<file path="src/rtl/moving_avg_filter_pkg.sv">
// Shared types and defaults for the moving-average filter stage.
package moving_avg_filter_pkg;

  localparam int DEF_DATA_W    = 8;
  localparam int DEF_LOG_WIN   = 2;
  localparam int DEF_FRAME_LEN = 16;

  typedef enum logic [1:0] {
    IDLE  = 2'b00,
    CLEAR = 2'b01,
    RUN   = 2'b10,
    DONE  = 2'b11
  } state_t;

endpackage

</file>
<file path="src/rtl/moving_avg_filter_if.sv">
// Control/sample/result bundle between control_fsm, the filter and the compare stage.
interface moving_avg_filter_if
  import moving_avg_filter_pkg::*;
#(
  parameter int DATA_W = DEF_DATA_W
);
  logic                     filter_enable;
  logic signed [DATA_W-1:0] sample_in;
  logic                     sample_valid;
  logic                     sample_ready;
  logic signed [DATA_W-1:0] filtered_out;
  logic                     filtered_valid;
  logic                     filter_done;

  // Upstream side: drives the job permission and samples, observes results.
  modport master (
    output filter_enable, sample_in, sample_valid,
    input  sample_ready, filtered_out, filtered_valid, filter_done
  );

  // Filter side.
  modport slave (
    input  filter_enable, sample_in, sample_valid,
    output sample_ready, filtered_out, filtered_valid, filter_done
  );
endinterface

</file>
<file path="src/rtl/moving_avg_filter_delay_line.sv">
// avg_delay_line: WIN-deep sample shift register; newest enters tap 0,
// oldest tap is exposed so the accumulator can subtract it.
module moving_avg_filter_delay_line #(
  parameter int DATA_W = 8,
  parameter int WIN    = 4
) (
  input  logic                     clk,
  input  logic                     reset,
  input  logic                     clear,
  input  logic                     load,
  input  logic signed [DATA_W-1:0] din,
  output logic signed [DATA_W-1:0] oldest
);
  logic [WIN-1:0][DATA_W-1:0] taps;

  // Shift on load; clear zero-fills so a new frame starts from partial averages.
  always_ff @(posedge clk or posedge reset) begin
    if (reset)      taps <= '0;
    else if (clear) taps <= '0;
    else if (load)  taps <= {taps[WIN-2:0], din};
  end

  assign oldest = $signed(taps[WIN-1]);
endmodule

</file>
<file path="src/rtl/moving_avg_filter.sv">
// Boxcar average over the last 2^LOG_WIN samples of a FRAME_LEN-sample frame,
// with a job handshake (filter_enable in, filter_done pulse out).
module moving_avg_filter
  import moving_avg_filter_pkg::*;
#(
  parameter int DATA_W    = DEF_DATA_W,
  parameter int LOG_WIN   = DEF_LOG_WIN,
  parameter int FRAME_LEN = DEF_FRAME_LEN
) (
  input logic                 clk,
  input logic                 reset,
  moving_avg_filter_if.slave  bus
);
  localparam int WIN   = 1 << LOG_WIN;
  localparam int SUM_W = DATA_W + LOG_WIN;
  localparam int CNT_W = $clog2(FRAME_LEN);
  localparam logic [CNT_W-1:0] LAST_CNT = CNT_W'(FRAME_LEN - 1);

  state_t                    state, state_nxt;
  logic                      accept, dl_clear, dl_load;
  logic                      last_accept;
  logic [CNT_W-1:0]          count;
  logic signed [SUM_W-1:0]   sum, sum_nxt, avg_full;
  logic signed [DATA_W-1:0]  oldest;

  // Running sum: add the new sample, drop the one leaving the window.
  // SUM_W bits hold WIN full-scale samples, so no overflow is possible.
  assign sum_nxt     = sum + SUM_W'(bus.sample_in) - SUM_W'(oldest);
  assign avg_full    = sum_nxt >>> LOG_WIN;
  assign last_accept = accept && (count == LAST_CNT);

  moving_avg_filter_delay_line #(
    .DATA_W (DATA_W),
    .WIN    (WIN)
  ) u_dly (
    .clk    (clk),
    .reset  (reset),
    .clear  (dl_clear),
    .load   (dl_load),
    .din    (bus.sample_in),
    .oldest (oldest)
  );

  // State register.
  always_ff @(posedge clk or posedge reset) begin
    if (reset) state <= IDLE;
    else       state <= state_nxt;
  end

  // Next state; dropping enable aborts CLEAR/RUN, but never a DONE in flight.
  always_comb begin
    state_nxt = state;
    case (state)
      IDLE:    if (bus.filter_enable) state_nxt = CLEAR;
      CLEAR:   state_nxt = bus.filter_enable ? RUN : IDLE;
      RUN: begin
        if (!bus.filter_enable) state_nxt = IDLE;
        else if (last_accept)   state_nxt = DONE;
      end
      DONE:    state_nxt = IDLE;
      default: state_nxt = IDLE;
    endcase
  end

  // State-decoded controls; sample_ready is the only combinational output.
  always_comb begin
    bus.sample_ready = (state == RUN);
    accept           = bus.sample_valid && (state == RUN);
    dl_clear         = (state == CLEAR);
    dl_load          = accept;
  end

  // Accumulator and frame counter.
  always_ff @(posedge clk or posedge reset) begin
    if (reset) begin
      sum   <= '0;
      count <= '0;
    end else if (state == CLEAR) begin
      sum   <= '0;
      count <= '0;
    end else if (accept) begin
      sum   <= sum_nxt;
      count <= count + 1'b1;
    end
  end

  // Registered results; filtered_out holds its last value between strobes.
  always_ff @(posedge clk or posedge reset) begin
    if (reset) begin
      bus.filtered_out   <= '0;
      bus.filtered_valid <= 1'b0;
      bus.filter_done    <= 1'b0;
    end else begin
      bus.filtered_valid <= accept;
      bus.filter_done    <= (state == DONE);
      if (accept) bus.filtered_out <= avg_full[DATA_W-1:0];
    end
  end
endmodule

</file>
<file path="src/flat_wrapper.sv">
// flat-port wrapper written by rule: the top's interface ports become plain ports
module moving_avg_filter_flat import moving_avg_filter_pkg::*;
#(
  parameter int DATA_W    = DEF_DATA_W,
  parameter int LOG_WIN   = DEF_LOG_WIN,
  parameter int FRAME_LEN = DEF_FRAME_LEN
)
  (clk, reset, bus_filter_enable, bus_sample_in, bus_sample_valid, bus_sample_ready, bus_filtered_out, bus_filtered_valid, bus_filter_done);
  moving_avg_filter_if #(.DATA_W(DATA_W)) bus_i ();
  input logic clk;
  input logic reset;
  input wire logic [$bits(bus_i.filter_enable)-1:0] bus_filter_enable;
  input wire logic [$bits(bus_i.sample_in)-1:0] bus_sample_in;
  input wire logic [$bits(bus_i.sample_valid)-1:0] bus_sample_valid;
  output wire logic [$bits(bus_i.sample_ready)-1:0] bus_sample_ready;
  output wire logic [$bits(bus_i.filtered_out)-1:0] bus_filtered_out;
  output wire logic [$bits(bus_i.filtered_valid)-1:0] bus_filtered_valid;
  output wire logic [$bits(bus_i.filter_done)-1:0] bus_filter_done;
  assign bus_i.filter_enable = bus_filter_enable;
  assign bus_i.sample_in = bus_sample_in;
  assign bus_i.sample_valid = bus_sample_valid;
  assign bus_sample_ready = bus_i.sample_ready;
  assign bus_filtered_out = bus_i.filtered_out;
  assign bus_filtered_valid = bus_i.filtered_valid;
  assign bus_filter_done = bus_i.filter_done;
  moving_avg_filter #(.DATA_W(DATA_W), .LOG_WIN(LOG_WIN), .FRAME_LEN(FRAME_LEN)) u_core (.clk(clk), .reset(reset), .bus(bus_i));
endmodule
</file>
<file path="config.mk">
export PLATFORM = ihp-sg13g2
export DESIGN_NAME = moving_avg_filter_flat
export DESIGN_NICKNAME = d
export VERILOG_FILES = /design/src/rtl/moving_avg_filter_pkg.sv /design/src/rtl/moving_avg_filter_if.sv /design/src/rtl/moving_avg_filter_delay_line.sv /design/src/rtl/moving_avg_filter.sv /design/src/flat_wrapper.sv
export SDC_FILE = /design/constraint.sdc
export NUM_CORES = 1
export LEC_CHECK = 0
export BUFFER_PORTS_ARGS = -buffer_cell sg13g2_buf_2
export CAP_MARGIN = 10
export CORE_UTILIZATION = 49
export CTS_CLUSTER_SIZE = 8
export DETAILED_ROUTE_END_ITERATION = 16
export PLACE_DENSITY_LB_ADDON = 0.08
export SLEW_MARGIN = 20
export SYNTH_ARGS = -nofsm -noshare
export SYNTH_HDL_FRONTEND = slang
export SYNTH_SLANG_ARGS = --single-unit
</file>
<file path="constraint.sdc">
create_clock -name clk -period 2.02 [get_ports clk]
set_input_delay 0 -clock clk [delete_from_list [all_inputs] [get_ports clk]]
set_output_delay 0 -clock clk [all_outputs]
set_load 0.005 [all_outputs]
</file>
==> qor.csv <==
stage,metric,value,unit
global_route,grt_max_degree,17,
clocking,insertion_delay,330,ps
global_route,gr-usage-all-layers,0.06942,
timing,skew,3.301,ps
clocking,cts.sinks,58,
detailed_routing,metal3_length,4177,um
global_route,antenna_found_initial,0,
clocking,cts_tree,done,
detailed_routing,drt-pass1-iter-count,4,
synth,synth_cell_types,29,
synth,synth_area,0.005663,mm^2
setup_path,slowest_delay,250,ps
setup_path,path_class,flip-flop to flip-flop,
timing,tightest_slew,270.5,ps
setup_path,crit_required,2220,ps
timing,relSlewSlack,0.8921,
floorplanning,ioPinCount,23,
detailed_routing,wirelength,9522,um
detailed_routing,num_vias,2600,
job,cap_violations,0,
timing,final-max-slew-violation-count,0,
floorplanning,dieArea,0.02031,mm^2
place,gp_congestion,0.4640,
global_route,overflow,0,
synth,synth_warnings,1,
floorplanning,dieWidth,142.5,um
run_status,status,finished with violations,
timing,hold_slack,37.81,ps
floorplanning,nWellTaps,0,
synth,synth_seq_cells,58,
detailed_routing,highest_layer,Metal4,
detailed_routing,vias_per_cell,5.869,
detailed_routing,wl_metal2,5145,um
run_status,violations,max-fanout violations,
power_and_ir_drop,p_leak,331.1,nW
layout,drive_gt1_frac,0.1061,
global_route,grt_pass1_vias,2692,
floorplanning,rows,28,
setup_path,cp.arrival,2050,ps
timing,final_hold_viol_count,0,
hold_path,hold_class,primary input to asynchronous set/reset pin,
synth,synth_cells,370,
detailed_routing,drtAntennaViolNets,0,
timing,fin_ws,169.1,ps
power_and_ir_drop,powerDensity,511.9,mW/mm^2
clocking,cts_made_buffers,17,
timing,fanout_violations,1,
synth,synth_seq_area_share,0.5018,
floorplanning,coreArea,0.01133,mm^2
detailed_routing,dr.first_iter.drc_count,114,
layout,areaGrowthSynthToFinish,16.24,%
timing,setup_viol,0,
layout,n_antenna_cell,0,
layout,layout.nets,451,
timing,fin_crit,1851,ps
power_and_ir_drop,ir_drop,0.004332,V
floorplanning,dieHeight,142.5,um
synth,synth_fp_nets,382,
timing,grt_setup_unrepaired,false,
detailed_routing,drc,0,
setup_path,cp-end-kind,flip-flop,
place,dp_slack,170.5,ps
place,numPortBuffers,22,
setup_path,path_max_fanout,6,
timing,period_share,0.9163,
floorplanning,start_util,0.4998,
detailed_routing,wl_metal4,200,um
setup_path,critPathLaunchType,flip-flop,
clocking,cts_buffer_depth,2,
layout,fin_util,0.5810,
synth,avgSynthCellArea,15.30,um^2
setup_path,cpMaxStageDelayCell,nor3_1,
clocking,root_buffer,buf_4,
timing,setup_tns,0,ps
timing,fmax,0.5403,GHz
detailed_routing,wl_per_cell,21.49,um
clocking,ctsHtreeMaxLevel,4,
place,hpwl,7182,um
power_and_ir_drop,power.total,0.003370,W
clocking,clkTransAtPathRegs,30,ps
setup_path,critical_path.cell_chain,xnor2_1 -> xnor2_1 -> nand2_1 -> o21ai_1 -> a22oi_1 -> nor3_1 -> or4_1 -> a221oi_1 -> a21o_1 -> xor2_1 -> o21ai_1,
global_route,grt_pass1_wl,15720,um
==> repair_timing <==
item                                    CTS  global route
hold endpoints to repair                 12             0
endpoints found under the setup margin    0             6
hold buffers                             10             0
gates resized for setup                   0             0
setup buffers                             0             3
==> sequential cells by signal, summed over array words and instances, names as in the netlist <==
register	count
u_core.u_dly.taps	24
u_core.sum	10
u_core.bus.filtered_out	8
u_core.u_dly.oldest	8
u_core.count	4
u_core.state	2
u_core.bus.filter_done	1
u_core.bus.filtered_valid	1
==> stage by stage <==
step | instances | instance area, um^2
floorplan | 370 | 5663
global placement | 407 | 5973
detailed placement | 407 | 5973
CTS | 440 | 6561
global route | 443 | 6583
finish | 443 | 6583
==> worst max-delay path: cells and delay by family (launching register included) <==
kind | cells | cell delay (ps)
flip-flops | 1 | 210
AO/OA/AOI/OAI | 5 | 580
AND/OR/NAND/NOR | 3 | 510
XOR/XNOR | 3 | 420
==> area by class of cell <==
class / instances / area, um^2
Clock inverter: 6 / 32.66
Inverter: 40 / 217.7
Clock buffer: 17 / 391.9
Fill cell: 621 / 4746
Sequential cell: 58 / 2841
Timing Repair Buffer: 67 / 620.5
Multi-Input combinational cell: 255 / 2478
==> logic make-up after synthesis <==
| kind of cell | synth area share |
|---|---|
| muxes | 0.006408 |
| xor gates and xnor gates | 0.06408 |
| AOI/OAI and AO/OA | 0.1602 |
| and+or+nand+nor | 0.2070 |
| buffers and inverters | 0.06056 |
| DFF | 0.5018 |
==> power by group <==
| group | total [W] | switching, W | internal [W] |
|---|---|---|---|
| Sequential | 0.00185 | 0.0000730 | 0.00178 |
| Combinational | 0.000562 | 0.000304 | 0.000258 |
| Clock | 0.000955 | 0.000350 | 0.000605 |
==> cell usage after synthesis <==
cell      instances  area share
a21o_1            8       0.018
a21oi_1          17       0.027
a221oi_1          2      0.0051
a22oi_1           3      0.0057
and2_1            5      0.0080
and3_1            1      0.0022
buf_1            16       0.021
buf_2             1      0.0016
dfrbpq_1         58        0.50
inv_1            40       0.038
mux2_1            2      0.0064
nand2_1          23       0.029
nand2b_1          9       0.014
nand2b_2          1      0.0026
nand3_1          38       0.061
nand3b_1          2      0.0045
nor2_1           24       0.031
nor2_2            1      0.0019
nor2b_1          13       0.021
nor2b_2           2      0.0045
nor3_1            9       0.014
nor4_1            1      0.0019
nor4_2            1      0.0038
o21ai_1          65        0.10
or2_1             1      0.0016
or3_2             1      0.0026
or4_1             1      0.0026
xnor2_1          22       0.056
xor2_1            3      0.0077
==> layer usage <==
metal / vias up / global-route usage
Metal1: 1429 / -
Metal2: 1133 / 0.1724
Metal3: 38 / 0.1105
Metal4: 0 / 0.001844
Metal5: - / 0
==> cells in the final DEF (no fill, tap or decap), types with 17 or more instances in the layout <==
cell type / n
inv_1: 46
buf_1: 33
nand3_1: 38
nand2_1: 23
a21oi_1: 17
o21ai_1: 65
xnor2_1: 22
dfrbpq_1: 58
nor2_1: 24
buf_2: 24
==> path summary, 6_finish.rpt <==
kind                       cells past startpoint                                endpoint                                   start  slack [ps]
setup reg to reg                              11               u_core.sum[9]$_DFFE_PP0P_      u_core.u_dly.oldest[3]$_DFFE_PP0P_         170
max in group asynchronous                      4  u_core.bus.filtered_out[2]$_DFFE_PP0P_                                   reset        1450
setup / recovery                              11               u_core.sum[9]$_DFFE_PP0P_      u_core.u_dly.oldest[3]$_DFFE_PP0P_         170
min in group clk                               4             u_core.state[1]$_DFFE_PP0P_                       bus_filter_enable         210
hold reg to reg                                2  u_core.bus.filtered_out[7]$_DFFE_PP0P_  u_core.bus.filtered_out[7]$_DFFE_PP0P_         280
hold / removal                                 2        u_core.u_dly.taps[8]$_DFFE_PP0P_                                   reset          40
Note: power is estimated with default switching activity, not from simulation.
